`src/rtl/fifo_rd_packer.sv`:
```
// Read-side FIFO consumer: packs RATIO show-ahead FIFO words into one wide
// valid/ready beat, with flush to force out a partially filled beat.
module fifo_rd_packer #(
  parameter  int DSIZE = 8,
  parameter  int RATIO = 4,
  localparam int CW    = $clog2(RATIO + 1)
) (
  input  logic                   rclk,
  input  logic                   rrst,
  input  logic [DSIZE-1:0]       rdata,
  input  logic                   rempty,
  output logic                   rinc,
  input  logic                   flush,
  output logic [DSIZE*RATIO-1:0] m_data,
  output logic [CW-1:0]          m_count,
  output logic                   m_valid,
  input  logic                   m_ready,
  output logic                   busy
);

  localparam logic [CW-1:0] CNT_FULL = CW'(RATIO);

  logic [DSIZE-1:0]       acc_q [RATIO];
  logic [DSIZE-1:0]       acc_d [RATIO];
  logic [CW-1:0]          acc_cnt_q, acc_cnt_d;
  logic [DSIZE*RATIO-1:0] m_data_q, m_data_d;
  logic [CW-1:0]          m_count_q, m_count_d;
  logic                   m_valid_q, m_valid_d;
  logic                   flush_pend_q, flush_pend_d;

  logic out_free;
  logic acc_full;
  logic acc_some;
  logic xfer;

  assign out_free = !m_valid_q | m_ready;
  assign acc_full = (acc_cnt_q == CNT_FULL);
  assign acc_some = (acc_cnt_q != '0);
  assign xfer     = out_free & (acc_full | (flush_pend_q & acc_some));
  // Pop may coincide with a transfer: the freed accumulator takes the word in lane 0.
  assign rinc     = !rrst & !rempty & !flush_pend_q & (!acc_full | xfer);

  always_comb begin
    acc_d        = acc_q;
    acc_cnt_d    = acc_cnt_q;
    m_data_d     = m_data_q;
    m_count_d    = m_count_q;
    m_valid_d    = m_valid_q;
    flush_pend_d = flush_pend_q;

    if (xfer) begin
      for (int i = 0; i < RATIO; i++) begin
        m_data_d[i*DSIZE +: DSIZE] = (CW'(i) < acc_cnt_q) ? acc_q[i] : '0;
      end
      m_count_d = acc_cnt_q;
      m_valid_d = 1'b1;
      if (rinc) begin
        acc_d[0]  = rdata;
        acc_cnt_d = CW'(1);
      end else begin
        acc_cnt_d = '0;
      end
    end else begin
      if (rinc) begin
        for (int i = 0; i < RATIO; i++) begin
          if (acc_cnt_q == CW'(i)) acc_d[i] = rdata;
        end
        acc_cnt_d = acc_cnt_q + CW'(1);
      end
      if (m_valid_q & m_ready) m_valid_d = 1'b0;
    end

    // On a full-beat transfer the post-edge count decides whether flush has anything to emit.
    if (flush_pend_q) begin
      if (xfer) flush_pend_d = 1'b0;
    end else if (flush) begin
      flush_pend_d = xfer ? (acc_cnt_d != '0) : acc_some;
    end
  end

  always_ff @(posedge rclk) begin
    if (rrst) begin
      acc_q        <= '{default: '0};
      acc_cnt_q    <= '0;
      m_data_q     <= '0;
      m_count_q    <= '0;
      m_valid_q    <= 1'b0;
      flush_pend_q <= 1'b0;
    end else begin
      acc_q        <= acc_d;
      acc_cnt_q    <= acc_cnt_d;
      m_data_q     <= m_data_d;
      m_count_q    <= m_count_d;
      m_valid_q    <= m_valid_d;
      flush_pend_q <= flush_pend_d;
    end
  end

  assign m_data  = m_data_q;
  assign m_count = m_count_q;
  assign m_valid = m_valid_q;
  assign busy    = acc_some | m_valid_q | flush_pend_q;

endmodule
```
`config.mk`:
```
export PLATFORM = asap7
export DESIGN_NAME = fifo_rd_packer
export DESIGN_NICKNAME = d
export VERILOG_FILES = /design/src/rtl/fifo_rd_packer.sv
export SDC_FILE = /design/constraint.sdc
export NUM_CORES = 1
export LEC_CHECK = 0
export BUFFER_PORTS_ARGS = -buffer_cell BUFx2_ASAP7_75t_R
export CAP_MARGIN = 20
export CORE_UTILIZATION = 57
export CORNER = BC
export DETAILED_ROUTE_END_ITERATION = 10
export HOLD_SLACK_MARGIN = 2.0
export PLACE_DENSITY = 0.78
export SETUP_SLACK_MARGIN = 40.0
export SLEW_MARGIN = 25
export SYNTH_ARGS = -nofsm -noshare
export SYNTH_HDL_FRONTEND = slang
export SYNTH_SLANG_ARGS = --single-unit
export TNS_END_PERCENT = 20
```
`constraint.sdc`:
```
# times in ps, capacitances in fF
create_clock -name rclk -period 250 [get_ports rclk]
set_input_delay 50 -clock rclk [delete_from_list [all_inputs] [get_ports rclk]]
set_output_delay 50 -clock rclk [all_outputs]
set_load 3 [all_outputs]
```
# ---- After elaboration in Yosys (flattened, before gate mapping)
# Index checks and enable logic that the tools add are counted.
# W data, S select, Z words.
dict set report word_totals {
  regBits 72
  latch_bits 0
  mem_bits_rw 0
  rom_bits 0
  inputBits 13
  out_inout_bits 38
  wordCells 64
  mem_count 0
}
dict set report op_classes {
  n_addsub 1
  mul 0
  div 0
  n_lt_le_gt_ge 4
  eq_ne 4
  n_shift 0
  n_mux 20
  n_bitwise 12
  reduce_logical 14
}
# op n
set ops {}
lappend ops {{$mux W8} 10}
lappend ops {{$mux W32} 1}
lappend ops {{$reduce_and A3 Y1} 3}
lappend ops {{$mux W1} 7}
lappend ops {{$and A1 B1 Y1} 6}
lappend ops {{$eq A3 B2 Y1 const B} 2}
lappend ops {{$lt A1 B3 Y1 const A} 2}
lappend ops {{$lt A2 B3 Y1 const A} 2}
lappend ops {{$mux W3} 2}
lappend ops {{$reduce_bool A3 Y1} 2}
lappend ops {{$logic_not A1 Y1} 5}
lappend ops {{$or A1 B1 Y1} 5}
lappend ops {{$reduce_bool A2 Y1} 2}
lappend ops {{$add A3 B1 Y3 const B} 1}
lappend ops {{$eq A3 B1 Y1 const B} 1}
lappend ops {{$eq A3 B3 Y1 const B} 1}
lappend ops {{$logic_not A3 Y1} 1}
lappend ops {{$reduce_and A2 Y1} 1}
lappend ops {{$not A1 Y1} 1}

# ---- Longest topological paths before layout
# Gate-level depths: netlist of the first run.
dict set report depth {
  word_depth 12
  mapped_depth 7
  mapped_depth_nobuf 4
}

# ---- Worst setup path before layout of the first run
# No wires, ideal clock.
dict set report synth_path {
  path_type {input port to flip-flop}
  start {in rrst}
  end {reg acc_cnt_q[0]}
  setup_time_ps 15.4
  t_arrival_ps 165.0
  setup_slack_ps 69.6
  stages 6
  n_path_buf 2
  path_cell_list {BUFx3 -> NOR2x1 -> OA211x2 -> BUFx3 -> OR4x1 -> NAND2x1}
}
dict set report synth_via {
  elab_chain_cells 6
  word_cells_on_any_way 7
  classes_between {mux: 3; bitwise: 3; reduce/logical: 1}
}
# item line
set synth_rtl {}
lappend synth_rtl {{from (decl)} 9} ;# input logic rrst,
lappend synth_rtl {{$logic_not A1 Y1 *} 41} ;# assign rinc = !rrst & !rempty & !flush_pend_q & (!acc_full | xfer);
lappend synth_rtl {{$and A1 B1 Y1 * (3 in series)} 41}
lappend synth_rtl {{named net rinc} 12} ;# output logic rinc,
lappend synth_rtl {{$mux W3 or $mux W1 (tied branches)} {64, 57}}
lappend synth_rtl {{$mux W3 *} 51} ;# if (xfer) begin
lappend synth_rtl {{to (signal assigned)} 91} ;# acc_cnt_q <= acc_cnt_d;
lappend synth_rtl {{to (decl)} 25} ;# logic [CW-1:0] acc_cnt_q, acc_cnt_d;
# Mark *: on every way through the listed nets, which the timed path passes. The rest lies on a longest branch.
# A chain may end at the register's enable or synchronous reset.

# ---- Worst setup path after layout of the first run
dict set report layout_path {
  start {reg acc_cnt_q[0]}
  end {out busy}
}
dict set report layout_via {
  elab_chain_cells 3
}
# item line
set layout_rtl {}
lappend layout_rtl {{$reduce_bool A3 Y1} 38} ;# assign acc_some = (acc_cnt_q != '0);
lappend layout_rtl {{$or A1 B1 Y1 (2 in series)} 102} ;# assign busy = acc_some | m_valid_q | flush_pend_q;
lappend layout_rtl {{to (decl)} 18} ;# output logic busy
# No other way between the ends.

==> results of run 1 <==
## cell type report
| type | instances | share of cell area |
|---|---|---|
| Tap cell | 62 | 0.03737 |
| Multi-Input combinational cell | 151 | 0.3469 |
| Timing Repair Buffer | 66 | 0.1058 |
| Clock inverter | 4 | 0.006028 |
| Inverter | 48 | 0.04340 |
| Clock buffer | 12 | 0.02562 |
| Sequential cell | 72 | 0.4349 |
## per-layer routing
| layer | global-route usage | up-vias | wire length (um) |
|---|---|---|---|
| M2 | 0.1847 | 1445 | 276 |
| M7 | 0 | - | 0 |
| M3 | 0.1536 | 168 | 337 |
| M6 | 0 | 0 | 0 |
| M5 | 0.03526 | 0 | 32 |
| M4 | 0.02596 | 41 | 73 |
| M1 | - | 1099 | - |
## registers in the layout, summed over array words and instances (netlist names)
| name | cells |
|---|---|
| acc_cnt_q | 3 |
| acc_q | 32 |
| flush_pend_q | 1 |
| m_count | 3 |
| m_data | 32 |
| m_valid | 1 |
## path summary, 6_finish.rpt
check / cells after the start / to / slack, ps / start
worst max register to register: 5 / m_data[28] / 42 / acc_cnt_q[2]
worst max-delay path: 4 / busy / 37 / acc_cnt_q[0]
worst min-delay path: 2 / acc_q[31] / 26 / rdata[7]
worst min register to register: 1 / m_data[10] / 35 / acc_q[18]
## timing repair
| item | in CTS | in global routing |
|---|---|---|
| gates cloned | 0 | 0 |
| endpoints found under the hold margin | 0 | 0 |
| pin swaps | 1 | 1 |
| resized for setup | 7 | 2 |
| endpoints found under the setup margin | 27 | 24 |
| setup buffers | 8 | 0 |
## layout by cell type, fill, tap and decap left out, types with 2 or more instances in the layout
master / synthesis / layout
BUFx2: 7 / 58
AO21x1: 9 / 9
AND3x1: 6 / 6
NAND2x2: 3 / 3
INVx3: 0 / 4
OA21x2: 4 / 4
AND4x1: 3 / 3
OAI22x1: 24 / 24
OR3x1: 5 / 2
INVx1: 48 / 48
BUFx3: 10 / 16
NAND2x1: 37 / 37
OR3x2: 0 / 3
OR5x1: 3 / 3
BUFx12: 0 / 2
DFFHQNx1: 72 / 69
NOR2x1: 7 / 7
OA211x2: 39 / 39
DFFHQNx2: 0 / 3
## synth_stat cells (2+ instances only)
cell / number / area [um^2]
BUFx2: 7 / 0.5103
OR5x1: 3 / 0.3499
AND4x1: 3 / 0.3062
OA211x2: 39 / 4.549
NOR2x1: 7 / 0.6124
INVx1: 48 / 2.100
BUFx6f: 5 / 0.7290
OR3x1: 5 / 0.4374
BUFx4f: 2 / 0.2333
BUFx3: 10 / 0.8748
OAI22x1: 24 / 3.499
AND3x1: 6 / 0.5249
NAND2x2: 3 / 0.4374
BUFx12f: 2 / 0.5249
AO21x1: 9 / 0.7873
DFFHQNx1: 72 / 21.00
OA21x2: 4 / 0.4082
NAND2x1: 37 / 3.237
## power breakdown
group          leakage [nW]  internal, W  switching (W)
clock                  1.13     0.000120       0.000158
combinational          16.4    0.0000802       0.000102
sequential             12.0     0.000474      0.0000158
## worst register-to-register path, stage by stage (launching register included)
cell and delay, ps:
DFFHQNx2 50, BUFx3 23, AND2x4 19, AO221x1 40, OR3x2 48, OAI22x1 17
## cell families (layout without fill, tap and decap cells)
| kind of cell | Yosys count | in the layout | share of synthesized area |
|---|---|---|---|
| AOI/OAI and AO/OA | 80 | 80 | 0.2300 |
| and+or+nand+nor | 69 | 69 | 0.1530 |
| DFF | 72 | 72 | 0.4928 |
| xor gates and xnor gates | 2 | 2 | 0.007529 |
| buffers and inverters | 74 | 130 | 0.1167 |
## per-stage QoR
stage,cells,hold slack [ps],worst slack [ps]
6_report,415,26.16,37.48
5_1_grt,415,24.19,32.83
4_1_cts,415,25.97,36.99
3_5_place_dp,391,35.08,34.93
3_3_place_gp,391,35.09,37.87
2_1_floorplan,297,34.11,69.65
==> impl_metrics.tcl, run 1 <==
set metrics [dict create \
    grt_overflow 0 \
    syn-num-nets 310 \
    place_congestion 0.5199 \
    netlist_area_um2 42.60 \
    crit_fanout 4 \
    io_buffer_count 50 \
    worstPathArrival_ps 163 \
    rsz0062_at_grt "true" \
    status "complete, no violations" \
    syn_avg_cell_area_um2 0.1434 \
    drive_gt1_frac 0.3966 \
    worst_slew_pin_slew_ps 91.85 \
    ys_ff_latch 72 \
    maxSlewViolCount 0 \
    synth_cell_type_count 29 \
    track_usage 0.08143 \
    yosysWarnings 1 \
    path_cells "AND3x4 -> AND3x1 -> INVx1 -> BUFx2" \
    hold_buffers 0 \
    cts_sinks 72 \
    final_net_count 361 \
    cts.reportedPaths.clkPinSlew_ps 28 \
    async_flop_share 0 \
    placed_area_um2 45.88 \
    layout_min_cycle_time_ps 212.5 \
    cts_max_path_buffers 2 \
    period_share 0.8501 \
    maxSlewHeadroom 0.7130 \
    cpPeakStageDelay_ps 53 \
    start_util 0.5928 \
    cts_max_level 3 \
    critPathBufInv 2 \
    fillers 364 \
    die_x_um 10.65 \
    die_height_um 10.65 \
    core_um2 71.86 \
    hpwl_um 491.2 \
    final.setup_skew_ps 3.467 \
    insertion_delay_ps 45 \
    grt_pass1_vias 2597 \
    yosysSeqAreaShare 0.4928 \
    worst-setup-path-type "flip-flop to output port" \
    stdcell_area_um2 48.38 \
    finalSetupViolCount 0 \
    dieArea_um2 113.3 \
    grt_max_degree 30 \
    synth_cells 297 \
    antenna_cells 0 \
    routedWlPerCell_um 1.733 \
    cap_viol_max_count 0 \
    hp-class "primary input to flip-flop" \
    dr.first_iter.drc_count 81 \
    drt-pass1-iter-count 4 \
    ioPinCount 51 \
    totalPowerFinal_w 0.0009497 \
    tns_ps 0 \
    worst_setup_path_start_kind "flip-flop" \
    end_kind "output port" \
    cts-root-buf "BUFx2" \
    regArea_um2 21.04 \
    p_leak_nw 29.51 \
    drc_errors 0 \
    cts-buffers-inserted 9 \
    row_count 31 \
    clock.fmax_mhz 4705 \
    grt_pass1_wl_um 1176 \
    wirelength_um 719 \
    irDropWorstVdd_mv 4.811 \
    synth_ff_type "DFFHQNx1" \
    postRouteAntennaNets 0 \
    critPathRequiredTime_ps 200 \
    cts_tree "built" \
    crit_slowest_cell "DFFHQNx2" \
    multiInputGateArea_um2 16.78 \
    vias 2753 \
    via_per_inst 6.634 \
    syn_to_final_growth_pct 13.55 \
    final_util 0.6732 \
    hold_viol 0 \
    crit_family "flip-flops" \
    powerDensity_mw_per_mm2 19630 \
]
Note: power is estimated with default switching activity, not from simulation.
==> run 2: changes to the inputs <==
--- a/config.mk
+++ b/config.mk
@@ -12,6 +12,7 @@
 export DETAILED_ROUTE_END_ITERATION = 10
 export HOLD_SLACK_MARGIN = 2.0
 export PLACE_DENSITY = 0.78
+export REMOVE_ABC_BUFFERS = 1
 export SETUP_SLACK_MARGIN = 40.0
 export SLEW_MARGIN = 25
 export SYNTH_ARGS = -nofsm -noshare
==> impl_metrics.tcl, run 2 (same netlist as run 1, synthesis figures left out) <==
set metrics [dict create \
    place_congestion 0.5029 \
    cts_tree "built" \
    placed_area_um2 45.74 \
    clock.fmax_mhz 4714 \
    routedWlPerCell_um 1.749 \
    path_cells "AND3x4 -> AND3x1 -> INVx1 -> BUFx3" \
    status "complete, no violations" \
    row_count 31 \
    worst_slew_pin_slew_ps 98.79 \
    end_kind "output port" \
    critPathRequiredTime_ps 200 \
    drc_errors 0 \
    critPathBufInv 2 \
    layout_commonest_cell "DFFHQNx1" \
    holdPathStages 2 \
    rsz0062_at_grt "true" \
    worst_setup_path_start_kind "flip-flop" \
    wl_m2_um 273 \
    io_buffer_count 50 \
    layout_min_cycle_time_ps 212.1 \
    grt_overflow 0 \
    maxSlewHeadroom 0.6913 \
    cts-root-buf "BUFx2" \
    maxSlewViolCount 0 \
    rr_worst_depth 5 \
    worst-setup-path-type "flip-flop to output port" \
    cts-buffers-inserted 9 \
    wl_m4_um 72 \
    antenna_cells 0 \
    drive_gt1_frac 0.4023 \
    die_height_um 10.65 \
    irDropWorstVdd_mv 5.105 \
    cts.reportedPaths.clkPinSlew_ps 31 \
    hold_end "acc_q[6]" \
    final_cell_mix "DFFHQNx1, BUFx2, INVx1" \
    cts_max_level 3 \
    cap_viol_max_count 0 \
    wirelength_um 726 \
    p_leak_nw 30.01 \
    drt-pass1-iter-count 4 \
    final_util 0.6794 \
    m3_length_um 352 \
    r2r-start "acc_cnt_q[1]" \
    hpwl_um 481.4 \
    syn_to_final_growth_pct 14.61 \
    cpPeakStageDelay_ps 53 \
    grt_pass1_vias 2601 \
    hold_viol 0 \
    tns_ps 0 \
    dr.first_iter.drc_count 80 \
    dieArea_um2 113.3 \
    powerDensity_mw_per_mm2 20460 \
    postRouteAntennaNets 0 \
    grt_pass1_wl_um 1165 \
    period_share 0.8485 \
    worstSetupStartpoint "acc_cnt_q[0]" \
    cts_sinks 72 \
    finalSetupViolCount 0 \
    core_um2 71.86 \
    r2r_setup_slack_ps 44 \
    hp-class "primary input to flip-flop" \
    die_x_um 10.65 \
    ioPinCount 51 \
    final_net_count 361 \
    hold_buffers 0 \
    track_usage 0.08106 \
    crit_fanout 4 \
    start_util 0.5928 \
    rr_endpoint "acc_q[20]" \
    vias 2754 \
    cts_max_path_buffers 2 \
    crit_slowest_cell "DFFHQNx2" \
    stdcell_area_um2 48.83 \
    worstHoldStart "rdata[6]" \
    crit_family "flip-flops" \
    insertion_delay_ps 47 \
    worstPathArrival_ps 162 \
    grt_max_degree 43 \
    final.setup_skew_ps 4.340 \
    via_per_inst 6.636 \
]
-- run 2: per-stage QoR --
stage	power [W]	hold WS [ps]	std cells	setup WS, ps
6_report	0.0009988	24.65	415	37.89
5_1_grt	0.001021	23.10	415	32.69
4_1_cts	0.0009974	24.62	414	35.13
3_5_place_dp	0.0006774	35.48	388	33.73
3_3_place_gp	0.0006763	35.08	388	37.80
2_1_floorplan	0.0006347	34.24	271	29.16
-- run 2: worst max path at each step --
stage                   endpoint  slack [ps]  cells after the start
global placement      m_data[26]          38                      4
detailed placement    m_data[26]          34                      4
global route                busy          33                      4
floorplan           acc_cnt_q[0]          29                      4
CTS                   m_data[19]          35                      5
finish                      busy          38                      4
-- run 2: what timing repair did --
item,CTS,global route
cloned,0,0
setup buffers,10,1
setup endpoints to repair,27,29
pin swaps,3,3
gates resized for setup,8,4
-- run 2: power breakdown --
group          total, W  internal, W  switching (W)
clock          0.000321     0.000151       0.000170
combinational  0.000187    0.0000854       0.000102
sequential     0.000491     0.000474      0.0000166
-- run 2: cell type report --
class                      count  area (um^2)
clock buffer                  12        1.443
clock inverter                 4       0.3791
fill                         355        23.04
inverter                      48        2.100
multi-input combinational    151        16.80
sequential                    72        21.05
tap                           62        1.808
timing repair buffer          66        5.249
-- run 2: per-layer routing --
metal / vias up / track usage / share of wire
M7: - / 0 / 0
M6: 0 / 0 / 0
M5: 0 / 0.03338 / 0.039
M4: 39 / 0.02488 / 0.099
M3: 168 / 0.1586 / 0.48
M2: 1448 / 0.1796 / 0.38
M1: 1099 / - / -
-- run 2: worst register-to-register path: cells and delay by family, from the launching register on --
family | cells | stage delay, ps
buffers and inverters | 1 | 23
AND/OR/NAND/NOR | 3 | 100
AO/OA/AOI/OAI | 1 | 22
flip-flops | 1 | 54
==> run 3: changes to the inputs <==
--- a/config.mk
+++ b/config.mk
@@ -7,11 +7,11 @@
 export LEC_CHECK = 0
 export BUFFER_PORTS_ARGS = -buffer_cell BUFx2_ASAP7_75t_R
 export CAP_MARGIN = 20
-export CORE_UTILIZATION = 57
+export CORE_UTILIZATION = 51
 export CORNER = BC
 export DETAILED_ROUTE_END_ITERATION = 10
 export HOLD_SLACK_MARGIN = 2.0
-export PLACE_DENSITY = 0.78
+export PLACE_DENSITY = 0.74
 export REMOVE_ABC_BUFFERS = 1
 export SETUP_SLACK_MARGIN = 40.0
 export SLEW_MARGIN = 25
==> constraint.sdc (replaced) <==
# times in ps, capacitances in fF
create_clock -name rclk -period 176 [get_ports rclk]
set_input_delay 35.2 -clock rclk [delete_from_list [all_inputs] [get_ports rclk]]
set_output_delay 35.2 -clock rclk [all_outputs]
set_load 3 [all_outputs]
==> impl_metrics.tcl, run 3 (same netlist as run 1, synthesis figures left out) <==
set metrics [dict create \
    start_util 0.5271 \
    rsz0062_at_grt "true" \
    hp-class "primary input to flip-flop" \
    wl_m4_um 67 \
    cap_viol_max_count 0 \
    setup_ws_ps -32.68 \
    worstPathArrival_ps 173 \
    ioPinCount 51 \
    drc_errors 0 \
    layout_min_cycle_time_ps 208.7 \
    fillers 400 \
    end_kind "output port" \
    core_um2 80.83 \
    hold_viol 0 \
    critPathRequiredTime_ps 141 \
    status "complete, but fails checks" \
    postRouteAntennaNets 0 \
    drt-pass1-iter-count 4 \
    period_share 1.186 \
    grt_max_degree 30 \
    p_switching_w 0.0004040 \
    finalSetupViolCount 61 \
    switching_share 0.2732 \
    track_usage 0.07682 \
    powerDensity_mw_per_mm2 28130 \
    crit_fanout 3 \
    hpwl_um 512.7 \
    io_buffer_count 50 \
    cts-buffers-inserted 9 \
    grt_overflow 0 \
    final_cell_mix "DFFHQNx1, BUFx3, INVx1" \
    antenna_cells 0 \
    finalNonFillerCells 443 \
    top_layer_used "M5" \
    syn_to_final_growth_pct 23.41 \
    p_leak_nw 35.99 \
    via_per_inst 6.343 \
    grt_pass1_vias 2708 \
    pwr-share-comb 0.216 \
    m3_length_um 360 \
    maxSlewViolCount 0 \
    place_congestion 0.5123 \
    final_net_count 385 \
    vias 2810 \
    grt_pass1_wl_um 1222 \
    wl_m2_um 306 \
    irDropWorstVdd_mv 6.765 \
    die_height_um 11.14 \
    p_int_w 0.001075 \
    cts_tree "built" \
    row_count 33 \
    wirelength_um 760 \
    dp_cells 411 \
    multiInputGateArea_um2 16.77 \
    cts-root-buf "BUFx2" \
    dpl_worst_slack_ps -5.865 \
    hold_ws_ps 11.05 \
    cts_max_path_buffers 2 \
    clock.fmax_mhz 4792 \
    clkPwrFrac 0.312 \
    die_x_um 11.14 \
    worst_setup_path_start_kind "flip-flop" \
    cts_sinks 72 \
    r2r_setup_slack_ps -26 \
    worst_slew_pin_slew_ps 43.50 \
    p_seq_frac 0.471 \
    layout_commonest_cell "DFFHQNx1" \
    dieArea_um2 124.1 \
    maxSlewHeadroom 0.8641 \
    final.setup_skew_ps 3.232 \
    routedWlPerCell_um 1.716 \
    worst-setup-path-type "flip-flop to output port" \
    violations "setup timing" \
    dr.first_iter.drc_count 69 \
    insertion_delay_ps 46 \
    drive_gt1_frac 0.4377 \
    cts.reportedPaths.clkPinSlew_ps 27 \
    regArea_um2 21.05 \
    cts_max_level 3 \
]
==> run 3: path summary, 6_finish.rpt <==
check                    start         end  depth (start not counted)
setup / recovery  acc_cnt_q[0]        busy                          5
hold reg to reg      acc_q[15]  m_data[23]                          1
setup reg to reg  acc_cnt_q[1]   acc_q[12]                          8
hold / removal        rdata[2]    acc_q[2]                          2
==> run 3: per-stage QoR <==
stage	instance area, um^2	TNS [ps]	util	total power (W)
after floorplan	39.73	-1914	-	0.0009015
after global placement	47.92	-33.50	0.5929	0.0009865
after detailed placement	47.92	-112.6	0.5929	0.0009884
after CTS	51.90	-630.6	0.6421	0.001464
after global routing	52.58	-1173	0.6504	0.001515
final	52.58	-945.5	0.6504	0.001479
==> run 3: cell type report <==
class / count / area share
multi-input cells: 151 / 0.3189
flip-flops and latches: 72 / 0.4004
clock buffers: 13 / 0.03106
repair buffers: 90 / 0.1686
inverters: 48 / 0.04021
well taps: 66 / 0.03661
clock inverters: 3 / 0.004160
==> run 3: what timing repair did <==
action | in CTS | in global routing
pin swaps | 46 | 29
gates resized for setup | 57 | 6
endpoints found under the setup margin | 109 | 109
setup buffers | 10 | 3
cloned | 1 | 2
hold buffers | 0 | 0
==> run 3: routing by layer <==
layer	vias up	GRT usage
M1	1147	-
M2	1499	0.1704
M3	127	0.1478
M4	37	0.02743
M5	0	0.03019
M6	0	0
M7	-	0
==> run 3: power groups by stage <==
stage          sequential [W]  combinational, W  clock (W)
2_1_floorplan        0.000725          0.000176          0
3_3_place_gp         0.000723          0.000263          0
3_5_place_dp         0.000724          0.000265          0
4_1_cts              0.000697          0.000303   0.000464
5_1_grt              0.000699          0.000333   0.000483
6_report             0.000697          0.000320   0.000462
==> run 3: worst max-delay path, stage by stage, from the launching register on <==
cell      delay, ps
DFFHQNx2         52
AND3x4           24
BUFx6f           12
AND3x1           18
INVx1             6
BUFx3            15
